This run uses the ASAP7 PDK with modified .lib files. The gates' delay, capacitance and power values were changed, so the results differ from those of the original ASAP7. The other PDK files (.lef, .gds, wire RC) are unchanged.

<file path="config.mk">
export PLATFORM = asap7
export DESIGN_NAME = column_merge
export DESIGN_NICKNAME = d
export VERILOG_FILES = /design/src/rtl/column_merge_pkg.sv /design/src/rtl/column_merge_skid.sv /design/src/rtl/column_merge.sv
export SDC_FILE = /design/constraint.sdc
export NUM_CORES = 1
export LEC_CHECK = 0
export ABC_AREA = 0
export BUFFER_PORTS_ARGS = -buffer_cell BUFx2_ASAP7_75t_R
export CAP_MARGIN = 20
export CORE_AREA = 3 3 37.8 38
export CORNER = TC
export CTS_CLUSTER_SIZE = 16
export DETAILED_ROUTE_END_ITERATION = 7
export DIE_AREA = 0 0 40.8 41
export SLEW_MARGIN = 20
export SYNTH_ARGS = -nofsm -noshare
export SYNTH_HDL_FRONTEND = slang
export SYNTH_SLANG_ARGS = --single-unit
export TC_NLDM_LIB_FILES = /design/modified/asap7sc7p5t_AO_RVT_TT_nldm_211120.lib /design/modified/asap7sc7p5t_INVBUF_RVT_TT_nldm_220122.lib /design/modified/asap7sc7p5t_OA_RVT_TT_nldm_211120.lib /design/modified/asap7sc7p5t_SIMPLE_RVT_TT_nldm_211120.lib /design/modified/asap7sc7p5t_SEQ_RVT_TT_nldm_220123.lib
</file>
<file path="constraint.sdc">
# times in ps, capacitances in fF
create_clock -name user_clk -period 310 [get_ports user_clk]
set_input_delay 46.5 -clock user_clk [delete_from_list [all_inputs] [get_ports user_clk]]
set_output_delay 46.5 -clock user_clk [all_outputs]
set_load 1 [all_outputs]
</file>
<file path="src/rtl/column_merge_pkg.sv">
// Shared types and helpers for the column merge block: FSM encoding,
// header column-field width and the round-robin index wrap.
package column_merge_pkg;

    typedef enum logic [2:0] {
        ST_IDLE = 3'd0,
        ST_SEL  = 3'd1,
        ST_HRD  = 3'd2,
        ST_HWR  = 3'd3,
        ST_DAT  = 3'd4,
        ST_FIN  = 3'd5
    } state_t;

    // The header carries the column index in its top byte.
    localparam int HDR_COL_WIDTH = 8;

    // Wrap a column index that has stepped at most one lap past the end.
    function automatic int wrap_col(input int col, input int size);
        return (col >= size) ? col - size : col;
    endfunction

endpackage

</file>
<file path="src/rtl/column_merge_skid.sv">
// Two-entry skid buffer in front of the back FIFO; exposes its occupancy so
// the reader can throttle data reads against words already in flight.
module column_merge_skid
    import column_merge_pkg::*;
#(
    parameter int WIDTH = 128
) (
    input  logic             user_clk,
    input  logic             user_rst,
    input  logic             push,
    input  logic [WIDTH-1:0] push_data,
    input  logic             pop,
    output logic [WIDTH-1:0] head,
    output logic [1:0]       count
);

    logic [WIDTH-1:0] mem [2];
    logic             wr_ptr;
    logic             rd_ptr;
    logic             do_push;
    logic             do_pop;

    assign do_pop  = pop && (count != 2'd0);
    assign do_push = push && ((count != 2'd2) || do_pop);

    always_ff @(posedge user_clk) begin
        if (user_rst) begin
            wr_ptr <= 1'b0;
            rd_ptr <= 1'b0;
            count  <= 2'd0;
        end else begin
            if (do_push) wr_ptr <= ~wr_ptr;
            if (do_pop)  rd_ptr <= ~rd_ptr;
            count <= count + {1'b0, do_push} - {1'b0, do_pop};
        end
    end

    // NOTE: the storage is deliberately not reset; count and the pointers alone
    // decide which entries are valid, so stale contents are never observed.
    always_ff @(posedge user_clk) begin
        if (do_push) mem[wr_ptr] <= push_data;
    end

    assign head = mem[rd_ptr];

endmodule

</file>
<file path="src/rtl/column_merge.sv">
// Drains the per-column info/data FIFO pairs round-robin into the back FIFO,
// one header word plus its data beats per segment, and reports the run length.
module column_merge
    import column_merge_pkg::*;
#(
    parameter int DATA_WIDTH   = 128,
    parameter int COL_MAX_SIZE = 4,
    parameter int CNT_WIDTH    = 32
) (
    input  logic                               user_clk,
    input  logic                               user_rst,
    output logic [COL_MAX_SIZE-1:0]            info_rd_en,
    input  logic [COL_MAX_SIZE*DATA_WIDTH-1:0] info_dout,
    input  logic [COL_MAX_SIZE-1:0]            info_empty,
    output logic [COL_MAX_SIZE-1:0]            data_rd_en,
    input  logic [COL_MAX_SIZE*DATA_WIDTH-1:0] data_dout,
    input  logic [COL_MAX_SIZE-1:0]            data_empty,
    output logic [DATA_WIDTH-1:0]              fifo_din,
    output logic                               fifo_wr_en,
    input  logic                               fifo_full,
    input  logic                               paritition_done,
    output logic                               process_done,
    output logic [CNT_WIDTH-1:0]               data_len
);

    localparam int COL_W = (COL_MAX_SIZE > 1) ? $clog2(COL_MAX_SIZE) : 1;

    state_t                 state;
    state_t                 state_next;
    logic [COL_W-1:0]       rr;
    logic [COL_W-1:0]       col;
    logic [COL_W-1:0]       col_inc;
    logic [COL_W-1:0]       pick_col;
    logic [COL_W-1:0]       pick_idx;
    logic                   pick_valid;
    logic                   any_info;
    logic                   done_latch;
    logic                   clear_pending;
    logic                   len_clear;
    logic                   inflight;
    logic                   data_issue;
    logic                   seg_done;
    logic                   hdr_push;
    logic                   skid_push;
    logic [1:0]             skid_count;
    logic [CNT_WIDTH-1:0]   beats_left;
    logic [DATA_WIDTH-1:0]  info_sel;
    logic [DATA_WIDTH-1:0]  data_sel;
    logic [DATA_WIDTH-1:0]  hdr_next;
    logic [DATA_WIDTH-1:0]  hdr_word;
    logic [DATA_WIDTH-1:0]  skid_din;

    assign any_info = ~&info_empty;
    assign info_sel = info_dout[int'(col)*DATA_WIDTH +: DATA_WIDTH];
    assign data_sel = data_dout[int'(col)*DATA_WIDTH +: DATA_WIDTH];
    assign col_inc  = COL_W'(wrap_col(int'(col) + 1, COL_MAX_SIZE));

    // Walk the columns from the highest offset down so the first non-empty
    // column at or after rr wins.
    always_comb begin
        pick_valid = 1'b0;
        pick_col   = '0;
        pick_idx   = '0;
        for (int i = COL_MAX_SIZE - 1; i >= 0; i--) begin
            pick_idx = COL_W'(wrap_col(int'(rr) + i, COL_MAX_SIZE));
            if (!info_empty[pick_idx]) begin
                pick_valid = 1'b1;
                pick_col   = pick_idx;
            end
        end
    end

    // Header keeps the opaque info bits and the beat count; only the top byte
    // is replaced by the column index.
    always_comb begin
        hdr_next = info_sel;
        hdr_next[DATA_WIDTH-1 -: HDR_COL_WIDTH] = HDR_COL_WIDTH'(col);
    end

    // A data read is only issued when the skid is guaranteed room for it on
    // the cycle its data returns.
    assign data_issue = (state == ST_DAT) && !data_empty[col] && (beats_left != '0)
                        && ((skid_count + {1'b0, inflight}) < 2'd2);
    assign seg_done   = (beats_left == '0) && !inflight;
    assign hdr_push   = (state == ST_HWR) && (skid_count != 2'd2);
    assign skid_push  = hdr_push || inflight;
    assign skid_din   = inflight ? data_sel : hdr_word;

    assign fifo_wr_en   = (skid_count != 2'd0) && !fifo_full;
    assign process_done = (state == ST_FIN) && (skid_count == 2'd0);
    assign len_clear    = (state == ST_IDLE) && (state_next == ST_SEL) && clear_pending;

    always_comb begin
        info_rd_en = '0;
        data_rd_en = '0;
        if ((state == ST_SEL) && pick_valid) info_rd_en[pick_col] = 1'b1;
        if (data_issue)                      data_rd_en[col]      = 1'b1;
    end

    always_comb begin
        state_next = state;
        unique case (state)
            ST_IDLE: if (any_info || done_latch) state_next = ST_SEL;
            ST_SEL: begin
                if (pick_valid)      state_next = ST_HRD;
                else if (done_latch) state_next = ST_FIN;
                else                 state_next = ST_IDLE;
            end
            ST_HRD:  state_next = ST_HWR;
            ST_HWR:  if (hdr_push) state_next = ST_DAT;
            ST_DAT:  if (seg_done) state_next = ST_SEL;
            ST_FIN:  if (skid_count == 2'd0) state_next = ST_IDLE;
            default: state_next = ST_IDLE;
        endcase
    end

    always_ff @(posedge user_clk) begin
        if (user_rst) begin
            state         <= ST_IDLE;
            rr            <= '0;
            col           <= '0;
            beats_left    <= '0;
            inflight      <= 1'b0;
            done_latch    <= 1'b0;
            clear_pending <= 1'b0;
            data_len      <= '0;
        end else begin
            state    <= state_next;
            inflight <= data_issue;
            // A done pulse landing on the FIN exit survives for the next run.
            done_latch <= paritition_done || (done_latch && !process_done);

            if ((state == ST_SEL) && pick_valid) col <= pick_col;
            if ((state == ST_DAT) && seg_done)   rr  <= col_inc;

            if (state == ST_HRD)  beats_left <= info_sel[CNT_WIDTH-1:0];
            else if (data_issue)  beats_left <= beats_left - CNT_WIDTH'(1);

            if (process_done)     clear_pending <= 1'b1;
            else if (len_clear)   clear_pending <= 1'b0;

            if (len_clear)        data_len <= '0;
            else if (fifo_wr_en)  data_len <= data_len + CNT_WIDTH'(1);
        end
    end

    always_ff @(posedge user_clk) begin
        if (state == ST_HRD) hdr_word <= hdr_next;
    end

    column_merge_skid #(
        .WIDTH(DATA_WIDTH)
    ) u_skid (
        .user_clk  (user_clk),
        .user_rst  (user_rst),
        .push      (skid_push),
        .push_data (skid_din),
        .pop       (fifo_wr_en),
        .head      (fifo_din),
        .count     (skid_count)
    );

endmodule

</file>
<file path="asap7_excerpts/config.mk">
# Some lines of asap7/config.mk
# A value set with ?= is a default, which the design's own settings replace.
export DONT_USE_CELLS          = *x1p*_ASAP7* *xp*_ASAP7*
export DONT_USE_CELLS          += SDF* ICG*
export PLACE_DENSITY ?= 0.60
export MIN_ROUTING_LAYER       ?= M2
export MIN_CLK_ROUTING_LAYER   ?= M4
export MAX_ROUTING_LAYER       ?= M7
</file>
<file path="asap7_excerpts/tech.lef">
# Some lines of asap7/lef/asap7_tech_1x_201209.lef
LAYER M2
  TYPE ROUTING ;
  DIRECTION HORIZONTAL ;
  WIDTH 0.018 ;
  PITCH 0.045 0.036 ;
END M2
LAYER M3
  TYPE ROUTING ;
  DIRECTION VERTICAL ;
  PITCH 0.036 ;
  WIDTH 0.018 ;
END M3
LAYER M4
  TYPE ROUTING ;
  DIRECTION HORIZONTAL ;
  PITCH 0.048 ;
  WIDTH 0.024 ;
END M4
LAYER M5
  TYPE ROUTING ;
  DIRECTION VERTICAL ;
  PITCH 0.048 ;
  WIDTH 0.024 ;
END M5
LAYER M6
  TYPE ROUTING ;
  DIRECTION HORIZONTAL ;
  PITCH 0.064 ;
  WIDTH 0.032 ;
END M6
LAYER M7
  TYPE ROUTING ;
  DIRECTION VERTICAL ;
  PITCH 0.064 ;
  WIDTH 0.032 ;
  TYPE ROUTING ;
  DIRECTION VERTICAL ;
END M7
# Some lines of asap7/lef/asap7sc7p5t_28_R_1x_220121a.lef
SITE asap7sc7p5t
  CLASS CORE ;
  SIZE 0.054 BY 0.270 ;
END asap7sc7p5t
</file>
<file path="asap7_excerpts/setRC.tcl">
# Some lines of asap7/setRC.tcl
# kohm/um and fF/um, for estimates until the routed wires are extracted.
set_layer_rc -layer M2 -resistance 4.62311E-02 -capacitance 1.84542E-01
set_layer_rc -layer M3 -resistance 3.63251E-02 -capacitance 1.53955E-01
set_layer_rc -layer M4 -resistance 2.03083E-02 -capacitance 1.89434E-01
set_layer_rc -layer M5 -resistance 1.93005E-02 -capacitance 1.71593E-01
set_layer_rc -layer M6 -resistance 1.18619E-02 -capacitance 1.76146E-01
set_layer_rc -layer M7 -resistance 1.25311E-02 -capacitance 1.47030E-01
set_wire_rc -signal -resistance 3.23151E-02 -capacitance 1.73323E-01
set_wire_rc -clock -resistance 5.13971E-02 -capacitance 1.44549E-01
</file>
<file path="asap7_excerpts/modified/cells.lib">
/* modified .lib (not the original values) */
/* An excerpt, not the whole library; the values are the modified ones that the flow read. It holds,
   for a selection of cell families, the type with the most total area after synthesis of the first
   run. It also covers part of the worst setup path after synthesis of the first run. Delay tables
   are given for some arcs of that path, cut to the rows and columns near its slews and loads.
   Further tables are examples, with their first few index points only. Units and nominal
   conditions, the same in each file, are given once. Other cells, attributes and tables are
   omitted. */
/* /design/modified/asap7sc7p5t_AO_RVT_TT_nldm_211120.lib (modified) */
library (asap7sc7p5t_AO_RVT_TT_nldm_211120) {
  delay_model : table_lookup;
  capacitive_load_unit (1,ff);
  leakage_power_unit : "1pW";
  time_unit : "1ps";
  voltage_unit : "1V";
  input_threshold_pct_fall : 50;
  input_threshold_pct_rise : 50;
  nom_voltage : 0.7;
  output_threshold_pct_fall : 50;
  output_threshold_pct_rise : 50;
  slew_lower_threshold_pct_fall : 10;
  slew_lower_threshold_pct_rise : 10;
  slew_upper_threshold_pct_fall : 90;
  slew_upper_threshold_pct_rise : 90;
  lu_table_template (delay_template_7x7_x1) {
    variable_1 : input_net_transition;
    variable_2 : total_output_net_capacitance;
  }
  cell (AO222x2_ASAP7_75t_R) {
    area : 0.17496;
    leakage_power () {
      value : 194.844;
    }
    pin (Y) {
      direction : output;
      function : "(A1 * A2) + (B1 * B2) + (C1 * C2)";
      max_capacitance : 92.16;
      timing () {
        related_pin : "A1";
        timing_sense : positive_unate;
        timing_type : combinational;
        cell_rise (delay_template_7x7_x1) {
          index_1 ("5, 10");
          index_2 ("1.44, 2.88, 5.76");
          values ( \
            "17.4258, 20.166, 24.7249", \
            "18.4123, 21.15, 25.7182" \
          );
        }
      }
    }
    pin (A1) {
      direction : input;
      capacitance : 0.569877;
    }
    pin (A2) {
      direction : input;
      capacitance : 0.535253;
    }
    pin (B1) {
      direction : input;
      capacitance : 0.566174;
    }
    pin (B2) {
      direction : input;
      capacitance : 0.519008;
    }
    pin (C1) {
      direction : input;
      capacitance : 0.61271;
    }
    pin (C2) {
      direction : input;
      capacitance : 0.567618;
    }
  }
}
/* /design/modified/asap7sc7p5t_INVBUF_RVT_TT_nldm_220122.lib (modified) */
library (asap7sc7p5t_INVBUF_RVT_TT_nldm_211120) {
  lu_table_template (delay_template_7x7_x1) {
    variable_1 : input_net_transition;
    variable_2 : total_output_net_capacitance;
  }
  cell (BUFx2_ASAP7_75t_R) {
    area : 0.0729;
    leakage_power () {
      value : 130.969;
    }
    pin (Y) {
      direction : output;
      function : "A";
      max_capacitance : 92.16;
      timing () {
        related_pin : "A";
        timing_sense : positive_unate;
        timing_type : combinational;
        cell_fall (delay_template_7x7_x1) {
          index_1 ("20, 40");
          index_2 ("2.88, 5.76, 11.52, 23.04");
          values ( \
            "24.4054, 29.1341, 38.0345, 55.1973", \
            "30.4137, 35.2222, 44.0653, 61.1517" \
          );
        }
      }
    }
    pin (A) {
      direction : input;
      capacitance : 0.699905;
    }
  }
  cell (INVx1_ASAP7_75t_R) {
    area : 0.04374;
    leakage_power () {
      value : 59.8558;
    }
    pin (Y) {
      direction : output;
      function : "!A";
      max_capacitance : 46.08;
      timing () {
        related_pin : "A";
        timing_sense : negative_unate;
        timing_type : combinational;
        cell_rise (delay_template_7x7_x1) {
          index_1 ("5, 10");
          index_2 ("0.72, 1.44, 2.88");
          values ( \
            "5.45665, 7.77459, 12.3046", \
            "6.87249, 9.17656, 13.6772" \
          );
        }
      }
    }
    pin (A) {
      direction : input;
      capacitance : 0.787309;
    }
  }
}
/* /design/modified/asap7sc7p5t_OA_RVT_TT_nldm_211120.lib (modified) */
library (asap7sc7p5t_OA_RVT_TT_nldm_211120) {
  lu_table_template (delay_template_7x7_x1) {
    variable_1 : input_net_transition;
    variable_2 : total_output_net_capacitance;
  }
  power_lut_template (power_template_7x7_x1) {
    variable_1 : input_transition_time;
    variable_2 : total_output_net_capacitance;
  }
  cell (OA211x2_ASAP7_75t_R) {
    area : 0.11664;
    leakage_power () {
      value : 129.926;
    }
    pin (Y) {
      direction : output;
      function : "(A1 * B * C) + (A2 * B * C)";
      max_capacitance : 92.16;
      timing () {
        related_pin : "A1";
        timing_sense : positive_unate;
        timing_type : combinational;
        cell_rise (delay_template_7x7_x1) {
          index_1 ("5, 10, 20");
          index_2 ("1.44, 2.88, 5.76");
          values ( \
            "15.89, 18.4188, 22.6409", \
            "16.7411, 19.2731, 23.4902", \
            "18.6106, 21.1334, 25.3381" \
          );
        }
      }
      internal_power () {
        related_pin : "C";
        when : "(!A1 * A2 * B)";
        rise_power (power_template_7x7_x1) {
          index_1 ("5, 10");
          index_2 ("1.44, 2.88");
          values ( \
            "0.189749, 0.195982", \
            "0.187762, 0.194135" \
          );
        }
      }
    }
    pin (A1) {
      direction : input;
      capacitance : 0.556425;
    }
    pin (A2) {
      direction : input;
      capacitance : 0.589275;
    }
    pin (B) {
      direction : input;
      capacitance : 0.448946;
    }
    pin (C) {
      direction : input;
      capacitance : 0.461078;
    }
  }
}
/* /design/modified/asap7sc7p5t_SIMPLE_RVT_TT_nldm_211120.lib (modified) */
library (asap7sc7p5t_SIMPLE_RVT_TT_nldm_211120) {
  lu_table_template (delay_template_7x7_x1) {
    variable_1 : input_net_transition;
    variable_2 : total_output_net_capacitance;
  }
  power_lut_template (power_template_7x7_x1) {
    variable_1 : input_transition_time;
    variable_2 : total_output_net_capacitance;
  }
  cell (AND2x2_ASAP7_75t_R) {
    area : 0.08748;
    leakage_power () {
      value : 199.215;
    }
    pin (Y) {
      direction : output;
      function : "(A * B)";
      max_capacitance : 92.16;
      timing () {
        related_pin : "A";
        timing_sense : positive_unate;
        timing_type : combinational;
        cell_fall (delay_template_7x7_x1) {
          index_1 ("10, 20, 40, 80");
          index_2 ("1.44, 2.88");
          values ( \
            "18.0317, 20.7116", \
            "21.0983, 23.6811", \
            "26.61, 29.2672", \
            "34.868, 37.7213" \
          );
        }
      }
    }
    pin (A) {
      direction : input;
      capacitance : 0.608991;
    }
    pin (B) {
      direction : input;
      capacitance : 0.663166;
    }
  }
  cell (AND3x1_ASAP7_75t_R) {
    area : 0.08748;
    pin (Y) {
      direction : output;
      function : "(A * B * C)";
      max_capacitance : 46.08;
      timing () {
        related_pin : "A";
        timing_sense : positive_unate;
        timing_type : combinational;
        cell_rise (delay_template_7x7_x1) {
          index_1 ("10, 20, 40");
          index_2 ("0.72, 1.44");
          values ( \
            "19.2552, 22.4338", \
            "21.634, 24.7213", \
            "25.6785, 28.8585" \
          );
        }
      }
    }
    pin (A) {
      direction : input;
      capacitance : 0.743091;
    }
    pin (B) {
      direction : input;
      capacitance : 0.696799;
    }
    pin (C) {
      direction : input;
      capacitance : 0.695885;
    }
  }
  cell (AND5x1_ASAP7_75t_R) {
    area : 0.11664;
    pin (Y) {
      direction : output;
      function : "(A * B * C * D * E)";
      max_capacitance : 368.64;
      timing () {
        related_pin : "A";
        timing_sense : positive_unate;
        timing_type : combinational;
        cell_rise (delay_template_7x7_x1) {
          index_1 ("20, 40, 80, 160");
          index_2 ("5.76, 11.52");
          values ( \
            "48.5397, 68.0875", \
            "52.971, 72.532", \
            "59.7517, 79.4145", \
            "68.4213, 88.4755" \
          );
        }
      }
    }
    pin (A) {
      direction : input;
      capacitance : 0.649472;
    }
    pin (B) {
      direction : input;
      capacitance : 0.589254;
    }
    pin (C) {
      direction : input;
      capacitance : 0.588085;
    }
    pin (D) {
      direction : input;
      capacitance : 0.589898;
    }
    pin (E) {
      direction : input;
      capacitance : 0.63633;
    }
  }
  cell (AND5x2_ASAP7_75t_R) {
    area : 0.2916;
    pin (Y) {
      direction : output;
      function : "(A * B * C * D * E)";
      max_capacitance : 368.64;
      timing () {
        related_pin : "B";
        timing_sense : positive_unate;
        timing_type : combinational;
        cell_rise (delay_template_7x7_x1) {
          index_1 ("20, 40, 80");
          index_2 ("5.76, 11.52");
          values ( \
            "40.2587, 51.1528", \
            "44.0409, 54.981", \
            "50.0109, 61.0992" \
          );
        }
      }
    }
    pin (A) {
      direction : input;
      capacitance : 1.25674;
    }
    pin (B) {
      direction : input;
      capacitance : 1.1957;
    }
    pin (C) {
      direction : input;
      capacitance : 1.23205;
    }
    pin (D) {
      direction : input;
      capacitance : 1.194;
    }
    pin (E) {
      direction : input;
      capacitance : 1.17802;
    }
  }
  cell (NAND2x1_ASAP7_75t_R) {
    area : 0.08748;
    leakage_power () {
      value : 90.3231;
    }
    pin (Y) {
      direction : output;
      function : "(!A) + (!B)";
      max_capacitance : 46.08;
      timing () {
        related_pin : "A";
        timing_sense : negative_unate;
        timing_type : combinational;
        cell_rise (delay_template_7x7_x1) {
          index_1 ("5, 10");
          index_2 ("0.72, 1.44, 2.88");
          values ( \
            "7.78283, 10.006, 14.3421", \
            "9.06937, 11.3655, 15.6871" \
          );
        }
      }
      internal_power () {
        related_pin : "B";
        rise_power (power_template_7x7_x1) {
          index_1 ("5, 10");
          index_2 ("0.72, 1.44");
          values ( \
            "0.232674, 0.24193", \
            "0.22352, 0.230772" \
          );
        }
      }
    }
    pin (A) {
      direction : input;
      capacitance : 1.0991;
    }
    pin (B) {
      direction : input;
      capacitance : 1.09927;
    }
  }
  cell (NOR2x1_ASAP7_75t_R) {
    area : 0.08748;
    leakage_power () {
      value : 73.8565;
    }
    pin (Y) {
      direction : output;
      function : "(!A * !B)";
      max_capacitance : 46.08;
    }
    pin (A) {
      direction : input;
      capacitance : 1.13154;
    }
    pin (B) {
      direction : input;
      capacitance : 1.14941;
    }
  }
  cell (NOR3x1_ASAP7_75t_R) {
    area : 0.16038;
    pin (Y) {
      direction : output;
      function : "(!A * !B * !C)";
      max_capacitance : 46.08;
      timing () {
        related_pin : "C";
        timing_sense : negative_unate;
        timing_type : combinational;
        cell_fall (delay_template_7x7_x1) {
          index_1 ("20, 40, 80");
          index_2 ("1.44, 2.88");
          values ( \
            "14.219, 17.8146", \
            "18.9363, 23.0297", \
            "25.8156, 31.1607" \
          );
        }
      }
    }
    pin (A) {
      direction : input;
      capacitance : 1.4869;
    }
    pin (B) {
      direction : input;
      capacitance : 1.44438;
    }
    pin (C) {
      direction : input;
      capacitance : 1.39578;
    }
  }
  cell (OR3x1_ASAP7_75t_R) {
    area : 0.08748;
    leakage_power () {
      value : 101.75;
    }
    pin (Y) {
      direction : output;
      function : "(A) + (B) + (C)";
      max_capacitance : 46.08;
      timing () {
        related_pin : "A";
        timing_sense : positive_unate;
        timing_type : combinational;
        cell_rise (delay_template_7x7_x1) {
          index_1 ("5, 10");
          index_2 ("0.72, 1.44");
          values ( \
            "13.5708, 16.6923", \
            "15.28, 18.3956" \
          );
        }
      }
    }
    pin (A) {
      direction : input;
      capacitance : 0.721641;
    }
    pin (B) {
      direction : input;
      capacitance : 0.674736;
    }
    pin (C) {
      direction : input;
      capacitance : 0.675085;
    }
  }
  cell (XNOR2x2_ASAP7_75t_R) {
    area : 0.16038;
    leakage_power () {
      value : 354.805;
    }
    pin (Y) {
      direction : output;
      function : "(A * B) + (!A * !B)";
      max_capacitance : 92.16;
      timing () {
        related_pin : "A";
        timing_sense : positive_unate;
        timing_type : combinational;
        when : "B";
        cell_rise (delay_template_7x7_x1) {
          index_1 ("5, 10, 20");
          index_2 ("1.44, 2.88");
          values ( \
            "20.1097, 23.5035", \
            "21.17, 24.5633", \
            "23.2345, 26.6166" \
          );
        }
      }
    }
    pin (A) {
      direction : input;
      capacitance : 1.26445;
    }
    pin (B) {
      direction : input;
      capacitance : 1.22245;
    }
  }
}
/* /design/modified/asap7sc7p5t_SEQ_RVT_TT_nldm_220123.lib (modified) */
library (asap7sc7p5t_SEQ_RVT_TT_nldm_220123) {
  lu_table_template (delay_template_7x7) {
    variable_1 : input_net_transition;
    variable_2 : total_output_net_capacitance;
  }
  power_lut_template (passive_power_template_7x1) {
    variable_1 : input_transition_time;
  }
  cell (DFFHQNx1_ASAP7_75t_R) {
    area : 0.2916;
    leakage_power () {
      value : 245.819;
    }
    pin (QN) {
      direction : output;
      function : "IQN";
      max_capacitance : 46.08;
      timing () {
        related_pin : "CLK";
        timing_sense : non_unate;
        timing_type : rising_edge;
        cell_rise (delay_template_7x7) {
          index_1 ("5, 10");
          index_2 ("2.88, 5.76");
          values ( \
            "53.7254, 65.7023", \
            "55.285, 67.2602" \
          );
        }
      }
    }
    pin (CLK) {
      direction : input;
      capacitance : 0.674125;
      internal_power () {
        when : "(!D * !QN)";
        fall_power (passive_power_template_7x1) {
          index_1 ("5, 10, 20");
          values ( \
            "0.453331, 0.45062, 0.44596" \
          );
        }
      }
    }
    pin (D) {
      direction : input;
      capacitance : 0.793527;
    }
    ff (IQN,IQNN) {
      clocked_on : "CLK";
      next_state : "!D";
    }
  }
}
</file>
Results with the modified .lib:
# The excerpt's cells in the synthesized netlist of the first run
[synth_cells_by_type]
columns = ["cell", "n", "total_area_um2"]
rows = [
  ["DFFHQNx1", 457, 133.261],
  ["NAND2x1", 646, 56.512],
  ["OA211x2", 248, 28.927],
  ["AND2x2", 314, 27.469],
  ["BUFx2", 318, 23.182],
  ["AO222x2", 122, 21.345],
  ["INVx1", 447, 19.552],
  ["OR3x1", 153, 13.384],
  ["AND3x1", 53, 4.636],
  ["XNOR2x2", 9, 1.443],
  ["AND5x1", 9, 1.050],
  ["NOR2x1", 10, 0.875],
  ["NOR3x1", 3, 0.481],
  ["AND5x2", 1, 0.292],
  ["types not in the excerpt (22)", 956, 102.891],
  ["total", 3746, 435.300],
]

# Worst setup path after synthesis of the first run, arc by arc
# No wires, ideal clock.
[synth_launch]
path_kind = "register to output"
launch_clk_at_ps = 0.0
[synth_path_arcs]
columns = ["cell", "pins", "edge_in_out", "input_slew_ps", "load_fF", "cell_delay_ps", "out_arrival_ps"]
rows = [
  ["DFFHQNx1", "CLK -> QN", "rise -> rise", 0.0, 4.24, 57.8, 57.8],
  ["AND5x1", "A -> Y", "rise -> rise", 43.5, 1.44, 38.9, 96.7],
  ["AND3x1", "A -> Y", "rise -> rise", 19.2, 0.70, 21.3, 118.1],
  ["BUFx2", "A -> Y", "rise -> rise", 10.8, 6.78, 27.9, 146.0],
  ["AND5x2", "B -> Y", "rise -> rise", 30.3, 6.97, 44.5, 190.5],
  ["NOR3x1", "C -> Y", "rise -> fall", 33.4, 2.55, 20.4, 210.9],
  ["BUFx2", "A -> Y", "fall -> fall", 22.9, 7.24, 32.3, 243.2],
  ["BUFx2", "A -> Y", "fall -> fall", 26.0, 8.51, 35.2, 278.4],
  ["AND2x2", "A -> Y", "fall -> fall", 29.9, 1.00, 23.0, 301.4],
]
[synth_capture]
t_arrival_ps = 301.4
required_time_ps = 263.5
path_slack_ps = -37.9

Results with the modified .lib:
==> results.cfg, run 1 <==
[run_status]
status = finished with violations
violations = negative setup slack

[yosys]
synth_top_area_cell = DFFHQNx1
ys_ff_latch = 457
synth.top_cell.area_share = 0.306
syn_area_um2 = 435
synth_area_leaders = DFFHQNx1 (31%), NAND2x1 (13%), OA211x2 (6.6%), OAI21x1 (6.6%), AND2x2 (6.3%)
synth_warnings = 1
syn_avg_cell_area_um2 = 0.116
synth_fp_nets = 4782
synthDistinctLibCells = 36
yosysSeqAreaShare = 0.306
netlist_instances = 3746

[routing]
via_per_inst = 7.68
drt_wl_total_mm = 22.0
vias = 46000
drtPass1Iterations = 6
drc_errors = 0
drtIter0Drc = 969
wl_per_cell_um = 3.67
postRouteAntennaNets = 0

[clock_tree]
path_clk_slew_ps = 17
cts-buffers-inserted = 34
root_buffer = BUFx8
clk_latency_ps = 93
htree_levels = 2
cts_tree = built
clock-sinks = 457
ctsLongestPathBuffers = 3

[floorplan]
die_h_um = 41
dieArea_mm2 = 0.00167
die_w_um = 40.8
coreArea_mm2 = 0.00120
rows = 128
start_util = 0.362
pin_count = 1206

[sta]
tightest_slew_ps = 191
slew_viol_final = 0
finClkSkew_ps = 10.8
fmax_mhz = 2600
timing.final.ws_setup_ps = -74.8
post-route-min-period_ps = 385
timing.final.crit_share = 1.24
hold_viol = 0
grt_setup_unrepaired = true
setup_viol = 396
maxSlewHeadroom = 0.403

[worst_setup_path]
end_kind = output pin
critical_path.max_fanout = 6
required_ps = 264
r2r_start = col[0]
start_kind = flop
criticalPathCategory = reg -> out
arrival_ps = 338
startpoint = beats_left[1]
reg2reg_depth = 12

[placed_design]
dpl.cell_count = 5134
place.gp.congestion = 0.645
place_area_um2 = 532
dp.final_hpwl_mm = 17.2
io_buffer_count = 1173

[power]
seqPwrFrac = 0.273
p_sw_frac = 0.389
p_int_mw = 7.04
power_switching_mw = 4.48
vdd_ir_drop_max_v = 0.00705
power.density_mw_per_mm2 = 17900
pwr-share-comb = 0.572
pwr-share-clk = 0.155
p_leak_nw = 667

[flow_run]
cap_violations = 0

[hold_path]
holdPathStages = 5
worstHoldStart = info_dout[208]
hp-class = in -> reg

[cells_and_area]
finalNonFillerCells = 5985
final_common_cell = BUFx2
fin_util = 0.534
final_cell_mix = BUFx2 (1679), NAND2x1 (526), DFFHQNx1 (453), INVx1 (444), AND2x2 (291)
stdcell_area_um2 = 642
layout-drive-gt1-share = 0.595
areaGrowthSynthToFinish_pct = 47.4
antenna_cells = 0
num-nets-final = 6690

[global_routing]
overflow = 0
grt_pass1_wl_mm = 28.3
grt_pass1_vias = 39200
grt_usage = 0.145
grt_max_degree = 67
-- area by class of cell --
class	instances	area (um2)
multi-input combinational	2523	268
tap	321	9.36
inverter	447	19.7
clock inverter	1	0.0875
fill	6284	560
sequential	457	133
timing repair buffer	2191	200
clock buffer	45	11.8
-- path summary, 6_finish.rpt --
kind	to	slack, ps
min	hdr_word[80]	3
max	data_rd_en[3]	-75
max reg2reg	u_skid.mem[0][61]	-35
min reg2reg	hdr_word[106]	45
-- cell usage after synthesis (all sizes together) --
library cell,n
INV,447
AOI21,146
OR3,153
AO221,18
AO222,122
AOI211,2
OA211,248
AND2,315
DFFHQN,457
AOI221,1
AO21,171
NOR2,10
AND4,25
NOR3,3
AO32,8
AND5,10
NAND2,646
AO31,1
OAI21,248
OA31,1
OR5,8
XOR2,3
AO211,1
OA21,268
OR4,14
AND3,53
OR2,27
AO22,2
BUF,319
NAND3,6
OAI22,3
XNOR2,10
-- power by group through the flow --
stage	combinational, mW	sequential [mW]	clock [mW]
final	6.59	3.15	1.78
after global routing	6.81	3.19	1.83
after CTS	6.06	3.14	1.78
after detailed placement	5.10	3.12	0
after global placement	5.07	3.11	0
after floorplan	3.79	3.06	0
-- worst max-delay path, cell delays in order, from the launching register on --
cell      delay (ps)
DFFHQNx1          62
AND5x1            43
AND3x2            29
AND5x2            36
NOR3x1            17
BUFx6f            23
AND3x1            16
BUFx3             17
-- cell families (layout without fill, tap and decap cells) --
group	after synthesis	in the layout	share of synthesized area
compound gates	1240	1240	0.331
flops	457	457	0.306
simple gates	1270	1270	0.260
xor+xnor	13	13	0.00482
buf+inv	766	2684	0.0984
-- sequential cells by signal, summed over array words and instances, names as in the netlist, named ones only --
register       flops
hdr_word         122
col                2
clear_pending      1
u_skid.mem       256
inflight           1
rr                 2
state              3
beats_left        32
done_latch         1
u_skid.rd_ptr      1
u_skid.wr_ptr      1
data_len          32
u_skid.count       2
-- timing repair --
item,in CTS,in global routing
gates resized for setup,482,296
hold buffers,630,81
gates cloned,29,43
setup buffers,21,90
endpoints found under the setup margin,158,403
hold endpoints to repair,365,72
pin swaps,26,171
-- stage by stage --
step / power (mW) / setup TNS, ps / worst slack, ps / hold slack [ps]
2_1_floorplan: 6.86 / -90.1 / -25.5 / 43.8
3_3_place_gp: 8.18 / -34.7 / -11.5 / 44.5
3_5_place_dp: 8.22 / -33.8 / -11.6 / 44.9
4_1_cts: 11.0 / -4826 / -88.4 / 0.00944
5_1_grt: 11.8 / -11828 / -87.8 / -0.643
6_report: 11.5 / -8060 / -74.8 / 3.29
-- routing by layer --
| layer | vias to the layer above | part of all wire | GRT usage | wire length, um |
|---|---|---|---|---|
| M6 | 8 | 0.00073 | 0.000548 | 16 |
| M7 | - | 0 | 0.000598 | 0 |
| M1 | 16600 | - | - | - |
| M3 | 4045 | 0.41 | 0.249 | 8920 |
| M4 | 825 | 0.18 | 0.0982 | 3860 |
| M2 | 24500 | 0.33 | 0.296 | 7180 |
| M5 | 12 | 0.091 | 0.0778 | 2010 |
Power figures use the tool's default switching activity.
==> run 2: changes to the inputs <==
--- a/config.mk
+++ b/config.mk
@@ -8,11 +8,11 @@
 export ABC_AREA = 0
 export BUFFER_PORTS_ARGS = -buffer_cell BUFx2_ASAP7_75t_R
 export CAP_MARGIN = 20
-export CORE_AREA = 3 3 37.8 38
+export CORE_AREA = 3 3 38.2 38.4
 export CORNER = TC
 export CTS_CLUSTER_SIZE = 16
 export DETAILED_ROUTE_END_ITERATION = 7
-export DIE_AREA = 0 0 40.8 41
+export DIE_AREA = 0 0 41.2 41.4
 export SLEW_MARGIN = 20
 export SYNTH_ARGS = -nofsm -noshare
 export SYNTH_HDL_FRONTEND = slang
==> constraint.sdc (replaced) <==
# times in ps, capacitances in fF
create_clock -name user_clk -period 310 [get_ports user_clk]
set_input_delay 31 -clock user_clk [delete_from_list [all_inputs] [get_ports user_clk]]
set_output_delay 31 -clock user_clk [all_outputs]
set_load 1 [all_outputs]
Results with the modified .lib:
==> run 2 against run 1 <==
Global-route usage down 0.056 points; critical path type unchanged; setup slack gained 19 ps; the run still ends with negative setup slack unresolved; clock power is essentially flat; via count up 9.2%; clock skew decreased by 0.41 ps; critical endpoint unchanged.
==> results.cfg, run 2 (same netlist as run 1, synthesis figures left out) <==
[clock_tree]
clock-sinks = 457
cts-buffers-inserted = 34
path_clk_slew_ps = 16
ctsLongestPathBuffers = 3
htree_levels = 2
cts_tree = built
root_buffer = BUFx8
clk_latency_ps = 94

[worst_setup_path]
criticalPathCategory = reg -> out
required_ps = 279
arrival_ps = 334
start_kind = flop
critical_path.max_fanout = 5
end_kind = output pin

[sta]
whs_ps = 1.66
setup_viol = 493
slew_viol_final = 0
tightest_slew_ps = 243
timing.final.crit_share = 1.18
maxSlewHeadroom = 0.239
fin_tns_setup_ps = -11266
hold_viol = 0
post-route-min-period_ps = 365
timing.final.ws_setup_ps = -55.4
fmax_mhz = 2740
grt_setup_unrepaired = true
finClkSkew_ps = 10.4

[run_status]
status = finished with violations
violations = negative setup slack

[hold_path]
hp-class = in -> reg

[global_routing]
grt_usage = 0.145
grt_pass1_wl_mm = 29.1
grt_max_degree = 86
grt_pass1_vias = 41100
overflow = 0

[cells_and_area]
largest_reg_flops = 256
final_common_cell = BUFx2
top_regs = u_skid.mem: 256 flops, hdr_word: 122 flops
antenna_cells = 0
finalNonFillerCells = 6694
final.fill_count = 6073
stdcell_area_um2 = 694
fin_util = 0.563
layout-drive-gt1-share = 0.637
areaGrowthSynthToFinish_pct = 59.5
num-nets-final = 7394
final_cell_mix = BUFx2 (2359), NAND2x1 (542), DFFHQNx1 (453), INVx1 (442), AND2x2 (274)
max_flop_register = u_skid.mem

[routing]
drtPass1Iterations = 8
vias = 50200
drc_errors = 0
drtIter0Drc = 1157
via_per_inst = 7.50
postRouteAntennaNets = 0
wl_per_cell_um = 3.46
drt_wl_total_mm = 23.1

[placed_design]
place.gp.congestion = 0.652
place_area_um2 = 531
io_buffer_count = 1173
dp.final_hpwl_mm = 17.2
dpl.cell_count = 5143

[floorplan]
die_w_um = 41.2
pin_count = 1206
dieArea_mm2 = 0.00171
rows = 130
die_h_um = 41.4
start_util = 0.353
coreArea_mm2 = 0.00123

[power]
p_leak_nw = 722
vdd_ir_drop_max_v = 0.00698
power.density_mw_per_mm2 = 17000

[flow_run]
cap_violations = 0
run 2: cell count changes in the layout (fill, tap and decap cells not counted), moves of 4 or more:
cell | previous run | this run
OR3x1 | 146 | 150
OR3x2 | 7 | 3
BUFx6f | 235 | 217
NAND2x2 | 120 | 104
AND2x2 | 291 | 274
AND2x4 | 24 | 41
BUFx4f | 14 | 9
BUFx2 | 1679 | 2359
BUFx3 | 162 | 199
NAND2x1 | 526 | 542
BUFx12f | 93 | 103
run 2: final timing paths:
path	from	endpoint	slack [ps]	cells past startpoint
worst max-delay path	beats_left[23]	data_rd_en[3]	-55	7
worst min-delay path	info_dout[44]	hdr_word[44]	2	6
worst max register to register	col[0]	u_skid.mem[0][31]	-45	14
worst min register to register	hdr_word[34]	hdr_word[34]	45	1
run 2: critical path, stage by stage (launching register included):
cell and delay [ps]:
DFFHQNx1 61, AND4x2 38, AND4x2 36, AND5x2 33, NOR3x2 15, BUFx6f 21
AND3x1 16, BUFx3 17
run 2: routing by layer:
| metal | track usage | wire [um] | vias to the layer above |
|---|---|---|---|
| M7 | 0 | 4 | - |
| M6 | 0.000748 | 22 | 6 |
| M5 | 0.0744 | 2100 | 12 |
| M4 | 0.102 | 4180 | 1012 |
| M3 | 0.249 | 9380 | 5076 |
| M2 | 0.292 | 7450 | 26100 |
| M1 | - | - | 18000 |
run 2: cell type report:
class                           instances  area, um2  area share
Tap cell                              326       9.51      0.0137
Multi-Input combinational cell       2523        268       0.386
Sequential cell                       457        133       0.192
Clock buffer                           45       11.8      0.0170
Timing Repair Buffer                 2895        252       0.363
Clock inverter                          1     0.0729    0.000105
Inverter                              447       19.7      0.0284
run 2: report_power, final:
part / switching [mW] / internal, mW / total (mW)
Clock: 0.846 / 0.937 / 1.78
Sequential: 0.646 / 2.49 / 3.14
Combinational: 3.09 / 3.80 / 6.88
Total: 4.58 / 7.23 / 11.8
run 2: timing repair:
| action | in CTS | in global routing |
|---|---|---|
| hold buffers | 1050 | 354 |
| pin swaps | 26 | 148 |
| hold endpoints to repair | 411 | 213 |
| cloned | 29 | 44 |
| setup endpoints to repair | 129 | 393 |
| setup buffers | 29 | 88 |
| gates resized for setup | 417 | 403 |
run 2: metrics by stage:
stage          setup WS (ps)  power [mW]
2_1_floorplan          -25.5        6.86
3_3_place_gp           -16.8        8.18
3_5_place_dp           -17.4        8.21
4_1_cts                -63.6        11.1
5_1_grt                -66.5        12.1
6_report               -55.4        11.8
==> run 3: changes to the inputs <==
--- a/config.mk
+++ b/config.mk
@@ -13,6 +13,7 @@
 export CTS_CLUSTER_SIZE = 16
 export DETAILED_ROUTE_END_ITERATION = 7
 export DIE_AREA = 0 0 41.2 41.4
+export SKIP_LAST_GASP = 1
 export SLEW_MARGIN = 20
 export SYNTH_ARGS = -nofsm -noshare
 export SYNTH_HDL_FRONTEND = slang
Results with the modified .lib:
==> run 3 against run 2 <==
Count of clock-buffer cells in the layout unchanged; die area unchanged; the run still ends with negative setup slack unresolved; global-route usage about the same.
==> results.cfg, run 3 (same netlist as run 1, synthesis figures left out) <==
[clock_tree]
path_clk_slew_ps = 16
htree_levels = 2
cts_tree = built
root_buffer = BUFx8
clock-sinks = 457
cts-buffers-inserted = 34
ctsLongestPathBuffers = 3
clk_latency_ps = 95

[floorplan]
start_util = 0.353
die_h_um = 41.4
coreArea_mm2 = 0.00123
pin_count = 1206
rows = 130
dieArea_mm2 = 0.00171
die_w_um = 41.2

[routing]
drc_errors = 0
drtPass1Iterations = 5
drt_wl_total_mm = 23.5
wl_per_cell_um = 3.47
vias = 50500
postRouteAntennaNets = 0
drtIter0Drc = 1233
via_per_inst = 7.48

[sta]
fmax_mhz = 2750
grt_setup_unrepaired = true
hold_viol = 0
maxSlewHeadroom = 0.293
setup_viol = 505
timing.final.crit_share = 1.17
finClkSkew_ps = 10.2
whs_ps = 2.62
slew_viol_final = 0
tightest_slew_ps = 226
timing.final.ws_setup_ps = -53.6
post-route-min-period_ps = 364

[cells_and_area]
final_common_cell = BUFx2
top_regs = u_skid.mem: 256 flops, hdr_word: 122 flops
max_flop_register = u_skid.mem
num-nets-final = 7454
stdcell_area_um2 = 703
layout-drive-gt1-share = 0.642
final.fill_count = 5942
final_cell_mix = BUFx2 (2417), NAND2x1 (537), DFFHQNx1 (453), INVx1 (442), OA21x2 (268)
largest_reg_flops = 256
antenna_cells = 0
finalNonFillerCells = 6754
areaGrowthSynthToFinish_pct = 61.6

[worst_setup_path]
crit_path_top_delay_cell = DFFHQNx1
critical_path.max_fanout = 5
crit_path_cell_trace = AND4x2, AND4x2, AND5x2, NOR3x2, BUFx6f, AND3x1, BUFx3
slowest_delay_ps = 60
required_ps = 279
end_kind = output pin
start_kind = flop
path_common_cell = AND4x2
arrival_ps = 333
criticalPathCategory = reg -> out
rrSetupSlack_ps = -52

[power]
power.density_mw_per_mm2 = 16900
power_mw = 11.9
vdd_ir_drop_max_v = 0.00709
p_leak_nw = 739

[global_routing]
overflow = 0
grt_max_degree = 86
grt_pass1_wl_mm = 29.1
grt_usage = 0.144
grt_pass1_vias = 41000

[placed_design]
place.gp.congestion = 0.652
place_area_um2 = 531
io_buffer_count = 1173
dpl.cell_count = 5143
pre_cts_slack_ps = -17.4
dp.final_hpwl_mm = 17.2

[run_status]
status = finished with violations
violations = negative setup slack

[hold_path]
hp-class = in -> reg

[flow_run]
cap_violations = 0
[run 3: final cells by class]
type	count	area [um2]	share of cell area
Multi-Input combinational cell	2523	270	0.384
Tap cell	326	9.51	0.0135
Clock buffer	45	11.8	0.0168
Inverter	447	19.7	0.0280
Clock inverter	1	0.0729	0.000104
Sequential cell	457	133	0.190
Timing Repair Buffer	2955	259	0.368
[run 3: layer usage]
metal,GRT usage,wire length (um),vias up
M7,0,38,-
M4,0.102,4260,1080
M6,0,34,9
M1,-,-,18100
M3,0.249,9620,5016
M2,0.293,7450,26300
M5,0.0736,2050,47
[run 3: path summary, 6_finish.rpt]
check / start / endpoint / depth (start not counted)
worst max register to register: col[0] / u_skid.mem[0][115] / 15
worst max-delay path: beats_left[23] / data_rd_en[3] / 7
worst min-delay path: info_dout[44] / hdr_word[44] / 6
worst min register to register: hdr_word[38] / hdr_word[38] / 1
[run 3: what timing repair did]
action / CTS / global route
resized for setup: 361 / 511
hold endpoints to repair: 411 / 266
endpoints found under the setup margin: 129 / 394
hold buffers: 1050 / 431
cloned: 29 / 53
pin swaps: 22 / 249
setup buffers: 29 / 105
[run 3: power by group]
| part | internal (mW) | total (mW) | switching, mW |
|---|---|---|---|
| clock | 0.937 | 1.78 | 0.845 |
| combinational | 3.83 | 6.94 | 3.11 |
| sequential | 2.49 | 3.14 | 0.648 |
| total | 7.26 | 11.9 | 4.60 |
[run 3: critical path, delay by kind of cell (launching register included)]
family        cells  cell delay, ps
simple gates      5             139
flops             1              60
buf+inv           2              38
[run 3: metrics by stage]
step                      TNS, ps  utilization
final                      -12955        0.570
after CTS                   -3848        0.519
after floorplan             -87.3            -
after global routing       -16930        0.570
after global placement      -49.5        0.431
after detailed placement    -56.3        0.431
